`config.mk`:
```
export PLATFORM = ihp-sg13g2
export DESIGN_NAME = iterative_alu
export DESIGN_NICKNAME = d
export VERILOG_FILES = /design/src/rtl/iterative_alu.sv
export SDC_FILE = /design/constraint.sdc
export NUM_CORES = 1
export LEC_CHECK = 0
export BUFFER_PORTS_ARGS = -buffer_cell sg13g2_buf_2
export CORE_MARGIN = 20
export CORE_UTILIZATION = 58
export DETAILED_ROUTE_END_ITERATION = 10
export PLACE_DENSITY = 0.78
export SLEW_MARGIN = 20
export SYNTH_ARGS = -nofsm -noshare
export SYNTH_HDL_FRONTEND = slang
export SYNTH_SLANG_ARGS = --single-unit
```
`constraint.sdc`:
```
create_clock -name clk -period 3.04 [get_ports clk]
set_clock_uncertainty 0.05 [all_clocks]
set_input_delay 0.456 -clock clk [delete_from_list [all_inputs] [get_ports clk]]
set_output_delay 0.456 -clock clk [all_outputs]
set_load 0.03 [all_outputs]
```
`src/rtl/iterative_alu.sv`:
```
// Execute-stage ALU with valid/ready handshakes. Shifts move one bit per cycle,
// so no barrel shifter is needed; every other op completes in one cycle.
//   state | meaning
//   IDLE  | waiting for an operation
//   SHIFT | serial shift in progress, one bit position per cycle
//   DONE  | result and flags held until the consumer takes them
module iterative_alu #(
  parameter int WIDTH   = 32,
  parameter int SHAMT_W = 5
) (
  input  logic               clk,
  input  logic               rst_n,
  input  logic               in_valid,
  output logic               in_ready,
  input  logic [WIDTH-1:0]   a,
  input  logic [WIDTH-1:0]   b,
  input  logic [3:0]         alufn,
  output logic               out_valid,
  input  logic               out_ready,
  output logic [WIDTH-1:0]   result,
  output logic               zf,
  output logic               cf,
  output logic               vf,
  output logic               sf
);

  localparam logic [3:0] ALU_ADD  = 4'h0;
  localparam logic [3:0] ALU_SUB  = 4'h1;
  localparam logic [3:0] ALU_AND  = 4'h2;
  localparam logic [3:0] ALU_OR   = 4'h3;
  localparam logic [3:0] ALU_XOR  = 4'h4;
  localparam logic [3:0] ALU_SLT  = 4'h5;
  localparam logic [3:0] ALU_SLTU = 4'h6;
  localparam logic [3:0] ALU_SLL  = 4'h7;
  localparam logic [3:0] ALU_SRL  = 4'h8;
  localparam logic [3:0] ALU_SRA  = 4'h9;

  typedef enum logic [1:0] {IDLE, SHIFT, DONE} state_t;

  state_t             state;
  logic [WIDTH-1:0]   work;
  logic [SHAMT_W-1:0] cnt;
  logic [3:0]         op;

  logic               accept;
  logic               is_sub;
  logic               is_shift;
  logic [WIDTH-1:0]   b_eff;
  logic [WIDTH:0]     sum;
  logic [WIDTH-1:0]   res_now;
  logic               cf_now;
  logic               vf_now;
  logic [WIDTH-1:0]   shifted;

  assign in_ready = (state == IDLE) || ((state == DONE) && out_ready);
  assign accept   = in_valid && in_ready;

  // SUB is formed as a + ~b + 1 so cf reads as "no borrow".
  always_comb begin
    is_sub   = (alufn == ALU_SUB);
    is_shift = (alufn == ALU_SLL) || (alufn == ALU_SRL) || (alufn == ALU_SRA);
    b_eff    = is_sub ? ~b : b;
    sum      = {1'b0, a} + {1'b0, b_eff} + {{WIDTH{1'b0}}, is_sub};
    res_now  = '0;
    cf_now   = 1'b0;
    vf_now   = 1'b0;
    case (alufn)
      ALU_ADD, ALU_SUB: begin
        res_now = sum[WIDTH-1:0];
        cf_now  = sum[WIDTH];
        vf_now  = (a[WIDTH-1] == b_eff[WIDTH-1]) && (sum[WIDTH-1] != a[WIDTH-1]);
      end
      ALU_AND:  res_now = a & b;
      ALU_OR:   res_now = a | b;
      ALU_XOR:  res_now = a ^ b;
      ALU_SLT:  res_now = {{(WIDTH-1){1'b0}}, ($signed(a) < $signed(b))};
      ALU_SLTU: res_now = {{(WIDTH-1){1'b0}}, (a < b)};
      ALU_SLL, ALU_SRL, ALU_SRA: res_now = a;
      default:  res_now = '0;
    endcase
  end

  always_comb begin
    case (op)
      ALU_SLL: shifted = {work[WIDTH-2:0], 1'b0};
      ALU_SRA: shifted = {work[WIDTH-1], work[WIDTH-1:1]};
      default: shifted = {1'b0, work[WIDTH-1:1]};
    endcase
  end

  always_ff @(posedge clk or negedge rst_n) begin
    if (!rst_n) begin
      state     <= IDLE;
      work      <= '0;
      cnt       <= '0;
      op        <= '0;
      out_valid <= 1'b0;
      result    <= '0;
      zf        <= 1'b0;
      cf        <= 1'b0;
      vf        <= 1'b0;
      sf        <= 1'b0;
    end else if (state == SHIFT) begin
      work <= shifted;
      cnt  <= cnt - 1'b1;
      if (cnt == SHAMT_W'(1)) begin
        result    <= shifted;
        zf        <= (shifted == '0);
        sf        <= shifted[WIDTH-1];
        cf        <= 1'b0;
        vf        <= 1'b0;
        out_valid <= 1'b1;
        state     <= DONE;
      end
    end else begin
      if ((state == DONE) && out_ready) begin
        out_valid <= 1'b0;
        state     <= IDLE;
      end
      // A new op accepted in the same cycle overrides the return to IDLE.
      if (accept) begin
        op   <= alufn;
        work <= a;
        cnt  <= b[SHAMT_W-1:0];
        if (is_shift && (b[SHAMT_W-1:0] != '0)) begin
          out_valid <= 1'b0;
          state     <= SHIFT;
        end else begin
          result    <= res_now;
          zf        <= (res_now == '0);
          sf        <= res_now[WIDTH-1];
          cf        <= cf_now;
          vf        <= vf_now;
          out_valid <= 1'b1;
          state     <= DONE;
        end
      end
    end
  end

endmodule

```
After elaboration in Yosys (flattened, before gate mapping)
Index checks and enable logic that the tools add are counted.

cells by class
  bitwise gates (word level) = 5
  magnitude comparators = 2
  add/subtract/negate cells = 3
  eq/ne operators = 18
  mux-type cells = 38
  reductions and logical operators = 19

operator list
  kind                                               number
  2-to-1 mux 32 bit                                  7
  case mux 32 bit (7 select lines)                   1
  logical NOT 32 bit                                 2
  less-than comparator 32 bit                        2
  case mux 32 bit (2 select lines)                   1
  adder 32 x 32 -> 33 bit                            1
  adder 33 x 1 -> 33 bit                             1
  AND 32 bit                                         1
  NOT 32 bit                                         1
  OR 32 bit                                          1
  bitwise XOR 32 bit                                 1
  2-to-1 mux 1 bit                                   22
  == test 4 x 3 -> 1 bit (second input constant)     5
  == test 4 bit (second input constant)              3
  2-to-1 mux 2 bit                                   5
  2-to-1 mux 5 bit                                   2
  == test 4 x 2 -> 1 bit (second input constant)     2
  == test 5 x 1 -> 1 bit (second input constant)     1
  nonzero test 5 bit                                 1
  subtractor 5 x 1 -> 5 bit (second input constant)  1
  == test 4 x 1 -> 1 bit (second input constant)     1
  logical AND 1 bit                                  4
  logical NOT 4 bit                                  1
  AND reduction 2 bit                                2
  14 further kinds                                   16

storage, ports and cells
  flip-flop bits (word level) = 80
  output and inout bits = 38
  input bits = 72

Logic depth before layout (Yosys ltp)
Gate-level depths: netlist of run 1.

  depth in word-level cells = 10
  mapped depth = 22

Worst setup path before layout of run 1
Ideal clock, no wire load.

  path kind = input port to flip-flop
  start point = input port alufn[1]
  end point = register zf
  path slack = 0.074 ns
  arrival time = 2.787 ns
  stages on the path = 21
  buffers on the path = 7
  required time = 2.861 ns
  cell sequence = buf_8 -> or3_2 -> buf_8 -> nor2_2 -> buf_8 -> mux2_1 -> a221oi_1 -> buf_4 -> or4_1 -> buf_1 -> a21oi_2 -> or4_1 -> buf_8 -> and4_1 -> buf_8 -> nor4_1 -> nor4_2 -> mux2_1 -> nor3_1 -> nand4_1 -> o21ai_1

between the ends
  word-level cells in the longest chain between the ends = 9

RTL lines
  item                              line    source
  from (decl)                       17      input logic [3:0] alufn,
  == test 4 x 1 -> 1 bit            60, 67
  2-to-1 mux 32 bit                 62      b_eff = is_sub ? ~b : b;
  adder 32 x 32 -> 33 bit           63      sum = {1'b0, a} + {1'b0, b_eff} + {{WIDTH{1'b0}}, is_sub};
  adder 33 x 1 -> 33 bit            63
  case mux 32 bit (7 select lines)  67      case (alufn)
  logical NOT 32 bit                130     zf <= (res_now == '0);
  2-to-1 mux 1 bit                  125     if (is_shift && (b[SHAMT_W-1:0] != '0)) begin
  2-to-1 mux 1 bit                  121     if (accept) begin
  2-to-1 mux 1 bit                  103     end else if (state == SHIFT) begin
  to (signal assigned)              108     zf <= (shifted == '0);
  to (signal assigned)              130
  to (decl)                         21      output logic zf,

Several ways; a longest one is shown, not always the timed one. The select of a mux whose other input is x is not followed.
A chain may end at the register's enable or synchronous reset.

Worst setup path in the final report of run 1
  start point = input port alufn[3]
  end point = register zf

Same word-level chain as after synthesis.

==> metrics.md, run 1 <==
| Metric | Value |
|---|---|
| Clock buffer depth | 2 |
| Final period utilization | ~100% |
| Crit start category | primary input |
| Count leader, synth | o21ai_1 |
| Clk slew on worst S/H paths | ~0.03 ns |
| Final hold slack | approximately 0.24 ns |
| Starting Density | around 60% |
| Final setup viols | 0 |
| Iter 0 DRT Violations | around 1400 |
| DIE WIDTH | approximately 230 microns |
| Sequential share of the synthesized area | approximately 18% |
| Number of antenna diodes | 0 |
| DR vias/cell | a little under 7 |
| Mean Syn Cell Area | about 11 sq um |
| IO Pins | 110 |
| Largest area contributor in the netlist | dfrbpq_1 |
| CTS tree | built |
| GR Util Metal4 | less than 1% |
| Synth top area cells | dfrbpq_1, o21ai_1, xnor2_1, buf_1, a21oi_1 |
| Non-filler cells, final | between 2000 and 2500 |
| Combinational cell fraction of total power | ~44% |
| CTS root buf | buf_8 |
| Total track usage | approximately 15% |
| Status | complete, but fails checks |
| Violations in the final reports | max-fanout violations |
| Post-placement setup slack | -0.4064 ns |
| Worst endpoint required time | ~3.2 ns |
| Clk network pwr share | 18.2% |
| Largest net degree at the start of global routing | 17 |
| PortBufs | 109 |
| Routability cong. | between 0.5 and 0.6 |
| Sequential share of power | roughly 38% |
| Main synth FF type | dfrbpq_1 |
| Slew Viols, Final | 0 |
| Crit path capture type | register |
| VDD IR max | 22.08 mV |
| RSZ-0062 raised after global routing | yes |
| Cell Rows | between 40 and 50 |
| GR Metal3 Demand/Resource | approximately 24% |
| Post-synth top area share | 18.14% |
| First-pass GRT wire length | about 94000 microns |
| DP Cell Count | about 2200 |
| Net Sw Power | between 2000 and 2500 uW |
| Kind of critical path | primary input to register |
| Metal2 usage | 34.22% |
| # hold bufs at CTS | 0 |
| Mapped Area | around 21000 sq um |
| Share of cells above drive strength 1 | 10.17% |
| Final WS setup | around 0.0076 ns |
| Area grow syn2layout | 17.72% |
| Post-synth top cells | o21ai_1, buf_1, nand2_1, nor2_1, a21oi_1 |
| Fin. Hold Viols | 0 |
| Syn_nets | between 1500 and 2000 |
| # DRC | 0 |
| First-pass iteration count of the detailed router | 5 |
| Global route overflow | 0 |
| Synth cell types | 39 |
| CTS Sinks | about 80 |
| Max-fanout violation count | 1 |
| DP HPWL | approximately 49000 microns |
| Sw Share | ~36% |
| Final WL | just over 60000 microns |
| FMAX | between 0.3 and 0.4 GHz |
| Final nets | ~2300 |
| H-tree depth | 4 |
| Gr busiest metal | Metal2 |
| Area of the core | between 30000 and 40000 sq um |
| Critical path arrival | between 3 and 4 ns |
| Critical Path Fanout Max | 8 |
| PwrDens | between 200 and 250 nW/um^2 |
| Die Y | 230.6 microns |
| Synth warn | 1 |
| Wirelength per Cell | about 27 microns |
| Clk Latency, worst-skew pair | between 0.2 and 0.3 ns |
| Slew HR | ~86% |
| TAP cells | 0 |
| Post-route minimum period | 3.032 ns |
| Routed Antenna Nets | 0 |
| Vias in the first global route | roughly 14000 |
| Vias post-DR | roughly 15000 |
| Syn Inst Count | ~1800 |
| Max Cap Viol | 0 |
| Initial antenna violation count | 0 |
| # fillers | 1830 |
| Least-Margin Pin Slew | 0.3527 ns |
| Int Power | around 4000 uW |
| Hold Crit Class | register to register |
| Die footprint | approximately 53000 sq um |
| Synthesized flop and latch total | 78 |
| TritonCTS Buffers | 17 |
| Leakage | approximately 0.8 uW |
==> what timing repair did <==
item,CTS,global route
pin swaps,4,32
endpoints found under the setup margin,6,8
setup buffers,6,21
resized for setup,1,34
cloned,0,0
==> cell families (layout without fill, tap and decap cells) <==
group / Yosys count / in the layout / share of synthesized area (%)
AND/OR/NAND/NOR: 734 / 734 / 30.98
AO/OA/AOI/OAI: 545 / 545 / 26.42
buffers and inverters: 314 / 713 / 12.41
XOR/XNOR: 116 / 116 / 7.994
flip-flops: 78 / 78 / 18.14
multiplexers: 47 / 47 / 4.049
==> metrics by stage <==
| step | setup TNS (ns) | power (uW) | instance area, sq um | util, % |
|---|---|---|---|---|
| 2_1_floorplan | 0 | 4087 | 21070 | - |
| 3_3_place_gp | -1.488 | 4839 | 23590 | 66.99 |
| 3_5_place_dp | -2.921 | 4937 | 23590 | 66.99 |
| 4_1_cts | 0 | 6107 | 24400 | 69.30 |
| 5_1_grt | -0.2386 | 6515 | 24800 | 70.44 |
| 6_report | 0 | 6193 | 24800 | 70.44 |
==> power groups by stage <==
stage                     logic [uW]  clock network (uW)  registers (uW)
after floorplan                 1660                   0            2430
after global placement          2530                   0            2310
after detailed placement        2610                   0            2330
after CTS                       2650                1130            2330
after global routing            2970                1170            2380
final                           2740                1120            2330
==> worst paths after layout <==
| check | from | to | slack (ns) | cells past startpoint |
|---|---|---|---|---|
| max in group asynchronous | rst_n | result[10]$_DFFE_PN0P_ | 1.78 | 4 |
| worst min-delay path | result[5]$_DFFE_PN0P_ | result[5]$_DFFE_PN0P_ | 0.24 | 2 |
| worst max-delay path | alufn[3] | zf$_DFFE_PN0P_ | 0.008 | 20 |
| worst min register to register | result[5]$_DFFE_PN0P_ | result[5]$_DFFE_PN0P_ | 0.24 | 2 |
| worst max register to register | state[0]$_DFFE_PN0P_ | zf$_DFFE_PN0P_ | 1.01 | 13 |
| min in group asynchronous | rst_n | work[9]$_DFFE_PN0P_ | 0.38 | 1 |
==> layer usage <==
metal / share of wire, % / wire length (microns) / up-vias
Metal5: 0.37 / 223 / -
Metal4: 9.3 / 5608 / 32
Metal3: 47 / 28110 / 1025
Metal2: 44 / 26440 / 6905
Metal1: - / - / 7257
==> layout by cell type, fill, tap and decap left out, drive strengths merged <==
cell and instances:
or2 21, xnor2 84, nor3 81, o21ai 228, a21o 36, a22oi 89
dfrbpq 78, nor4 38, and4 9, a221oi 55, nand3b 7, nand3 57
nand2b 62, mux2 47, buf 629, nand2 164, xor2 32, nand4 30
and2 30, or4 8, and3 13, nor2 142, a21oi 137, nor2b 57
or3 15, inv 84
==> worst max-delay path: stages <==
cell	delay (ns)
buf_16	0.06
nor3_2	0.15
buf_2	0.13
buf_8	0.09
a21oi_2	0.06
a221oi_1	0.21
or2_1	0.14
nand4_1	0.14
buf_1	0.11
a221oi_1	0.15
a221oi_1	0.07
buf_2	0.12
buf_1	0.08
mux2_1	0.14
or4_1	0.22
nor4_1	0.17
nand4_1	0.23
nor4_2	0.16
nand4_1	0.14
o21ai_1	0.11
==> layout make-up <==
| type | count | area [sq um] | share of cell area, % |
|---|---|---|---|
| inverter | 82 | 453.6 | 1.829 |
| multi-input combinational | 1442 | 14770 | 59.55 |
| sequential | 78 | 3821 | 15.41 |
| clock buffer | 17 | 749.3 | 3.022 |
| timing repair buffer | 612 | 4997 | 20.15 |
| clock inverter | 2 | 10.89 | 0.04390 |
==> registers in the layout, summed over array words and instances, names as in the netlist <==
| register | flops |
|---|---|
| cf | 1 |
| result | 32 |
| out_valid | 1 |
| op | 4 |
| cnt | 5 |
| state | 1 |
| vf | 1 |
| zf | 1 |
| work | 32 |
(Power assumes the default switching activity.)
==> run 2, diff against run 1 <==
--- a/config.mk
+++ b/config.mk
@@ -7,9 +7,10 @@
 export LEC_CHECK = 0
 export BUFFER_PORTS_ARGS = -buffer_cell sg13g2_buf_2
 export CORE_MARGIN = 20
-export CORE_UTILIZATION = 58
+export CORE_UTILIZATION = 30
 export DETAILED_ROUTE_END_ITERATION = 10
-export PLACE_DENSITY = 0.78
+export PLACE_DENSITY = 0.44
+export SETUP_SLACK_MARGIN = 0.05
 export SLEW_MARGIN = 20
 export SYNTH_ARGS = -nofsm -noshare
 export SYNTH_HDL_FRONTEND = slang
==> metrics.md, run 2 (synthesis gave the netlist of run 1 again) <==
| Metric | Value |
|---|---|
| Status | complete, but fails checks |
| Violations in the final reports | max-fanout violations, negative setup slack |
| Routability cong. | 0.5012 (-14%) |
| IO Pins | 110 (unchanged) |
| Final setup viols | 3 (+3) |
| Post-placement setup slack | -0.5282 ns (-0.1217 ns) |
| Final nets | 2445 (+6.1%) |
| Combinational cell fraction of total power | 44.9% (+0.7 points) |
| Commonest non-fill, non-tap cell in the layout | buf_1 |
| Fin. Hold Viols | 0 (unchanged) |
| Starting Density | 30.54% (-29 points) |
| Sequential share of power | 37.1% (-0.6 points) |
| Crit start category | primary input |
| Post-route cell area | 26180 sq um (+5.6%) |
| First-pass GRT wire length | 102100 microns (+8.7%) |
| Post-route minimum period | 3.097 ns (+0.06455 ns) |
| Clk slew on worst S/H paths | 0.03 ns (about the same) |
| Die Y | 305.0 microns (+32%) |
| Global route overflow | 0 (unchanged) |
| Share of cells above drive strength 1 | 11.84% (+1.7 points) |
| Worst reg2reg startpoint | out_valid$_DFFE_PN0P_ |
| Largest net degree at the start of global routing | 17 (unchanged) |
| Least-Margin Pin Slew | 0.3875 ns (+0.03478 ns) |
| Initial antenna violation count | 0 (unchanged) |
| Total Power Consumption | 6247 uW (+0.87%) |
| Wirelength per Cell | 28.58 microns (+5.7%) |
| # DRC | 0 (unchanged) |
| Final WS setup | -0.05695 ns (-0.06455 ns) |
| Crit path capture type | register |
| CTS Sinks | 78 (unchanged) |
| H-tree depth | 4 (unchanged) |
| Hold_sp | result[5]$_DFFE_PN0P_ |
| Cell Rows | 69 (+41%) |
| DR vias/cell | 6.166 (-9.5%) |
| Number of antenna diodes | 0 (unchanged) |
| TritonCTS Buffers | 17 (unchanged) |
| Area grow syn2layout | 24.28% |
| RR Endpoint | zf$_DFFE_PN0P_ |
| # hold bufs at CTS | 0 (unchanged) |
| Total track usage | 9.308% (-5.2 points) |
| Max Cap Viol | 0 (unchanged) |
| Clk Latency, worst-skew pair | 0.29 ns (about the same) |
| R2r setup slk | 0.95 ns (-0.06 ns) |
| Cells on Worst Hold Path | 2 (unchanged) |
| Die footprint | 93020 sq um (+75%) |
| Worst r2r path cells | 14 (+1) |
| Sw Share | 35.95% (-0.42 points) |
| Kind of critical path | primary input to register |
| Routed Antenna Nets | 0 (unchanged) |
| Final period utilization | 101.9% (+2.1 points) |
| Max-fanout violation count | 1 (unchanged) |
| Net Sw Power | 2246 uW (-0.30%) |
| Hold endpoint | result[5]$_DFFE_PN0P_ |
| CTS tree | built |
| Placed Area | 24550 sq um (+4.1%) |
| Clk network pwr share | 18.0% (-0.2 points) |
| Iter 0 DRT Violations | 705 (-50%) |
| VDD IR max | 5.915 mV (-73%) |
| First-pass iteration count of the detailed router | 5 (unchanged) |
| Clock buffer depth | 2 (unchanged) |
| RSZ-0062 raised after global routing | yes |
| Worst endpoint required time | 3.16 ns (about the same) |
| Top flop regs | result x32, work x32, cnt x5 |
| PortBufs | 109 (unchanged) |
| Hold Crit Class | register to register |
| Final WL | 67820 microns (+12%) |
| Slew Viols, Final | 0 (unchanged) |
| Area of the core | 68980 sq um (+96%) |
| DP HPWL | 57540 microns (+17%) |
| Most frequent cells in the layout | buf_1, o21ai_1, buf_2, nand2_1, nor2_1 |
| Vias in the first global route | 14978 (+4.6%) |
| Leakage | 2.766 uW (+250%) |
| TAP cells | 0 (unchanged) |
| Vias post-DR | 14632 (-3.9%) |
| Setup TNS | -0.08362 ns (-0.08362 ns) |
| Critical Path Fanout Max | 6 (-2) |
| CTS root buf | buf_8 |
| Critical path arrival | 3.21 ns (+0.07 ns) |
| DIE WIDTH | 305.0 microns (+32%) |
| Int Power | 3999 uW (+1.5%) |
| FMAX | 0.3229 GHz (-2.1%) |
| Slew HR | 84.55% (-1.4 points) |
| PwrDens | 238.6 nW/um^2 (-4.5%) |
==> run 2: layout make-up <==
type	instances	area, sq um
clock buffers	17	749.3
inverters	82	453.6
multi-input cells	1442	14810
clock inverters	2	10.89
fillers	4735	42800
flip-flops and latches	78	3821
repair buffers	752	6340
==> run 2: power by group through the flow <==
stage | clock network, uW | logic [uW] | registers [uW]
after global routing | 1170 | 3110 | 2360
after floorplan | 0 | 1660 | 2430
final | 1120 | 2800 | 2320
after detailed placement | 0 | 2730 | 2330
after CTS | 1140 | 2780 | 2320
after global placement | 0 | 2720 | 2330
==> run 2: worst max path at each step <==
stage / slack, ns / end / from / depth (start not counted)
after global routing: -0.21 / zf$_DFFE_PN0P_ / alufn[2] / 20
final: -0.06 / zf$_DFFE_PN0P_ / alufn[2] / 20
after floorplan: 0.07 / zf$_DFFE_PN0P_ / alufn[1] / 21
after CTS: -0.05 / zf$_DFFE_PN0P_ / alufn[3] / 17
after global placement: -0.55 / zf$_DFFE_PN0P_ / alufn[1] / 18
after detailed placement: -0.53 / zf$_DFFE_PN0P_ / alufn[1] / 20
==> run 2: worst max-delay path, stage by stage <==
cell and delay [ns]:
buf_8 0.06, nor3_2 0.13, buf_8 0.12, buf_1 0.08, nand3b_1 0.12, a21oi_2 0.11
o21ai_1 0.10, or4_1 0.24, buf_1 0.09, a21o_1 0.16, a221oi_1 0.22, buf_8 0.14
mux2_1 0.19, or4_1 0.21, nor4_2 0.10, nand4_1 0.19, nor4_2 0.18, buf_2 0.11
nand4_1 0.11, o21ai_1 0.10
==> run 2: per-stage QoR <==
step	hold slack, ns	util, %	instances
6_report	0.2372	37.95	2373
4_1_cts	0.2350	37.39	2351
3_5_place_dp	0.2263	35.60	2298
2_1_floorplan	0.2217	-	1834
5_1_grt	0.2453	37.95	2373
3_3_place_gp	0.2286	35.60	2298
==> run 2: timing repair <==
action,in CTS,in global routing
setup buffers,34,24
gates resized for setup,29,30
setup endpoints to repair,8,10
pin swaps,42,44
==> run 2: layer usage <==
metal	share of wire [%]	routed length, microns	up-vias	global-route usage [%]
Metal1	-	-	7535	-
Metal2	47	31540	6776	20.17
Metal3	51	34480	316	17.25
Metal5	0.035	24	-	0
Metal4	2.6	1772	5	0.02745
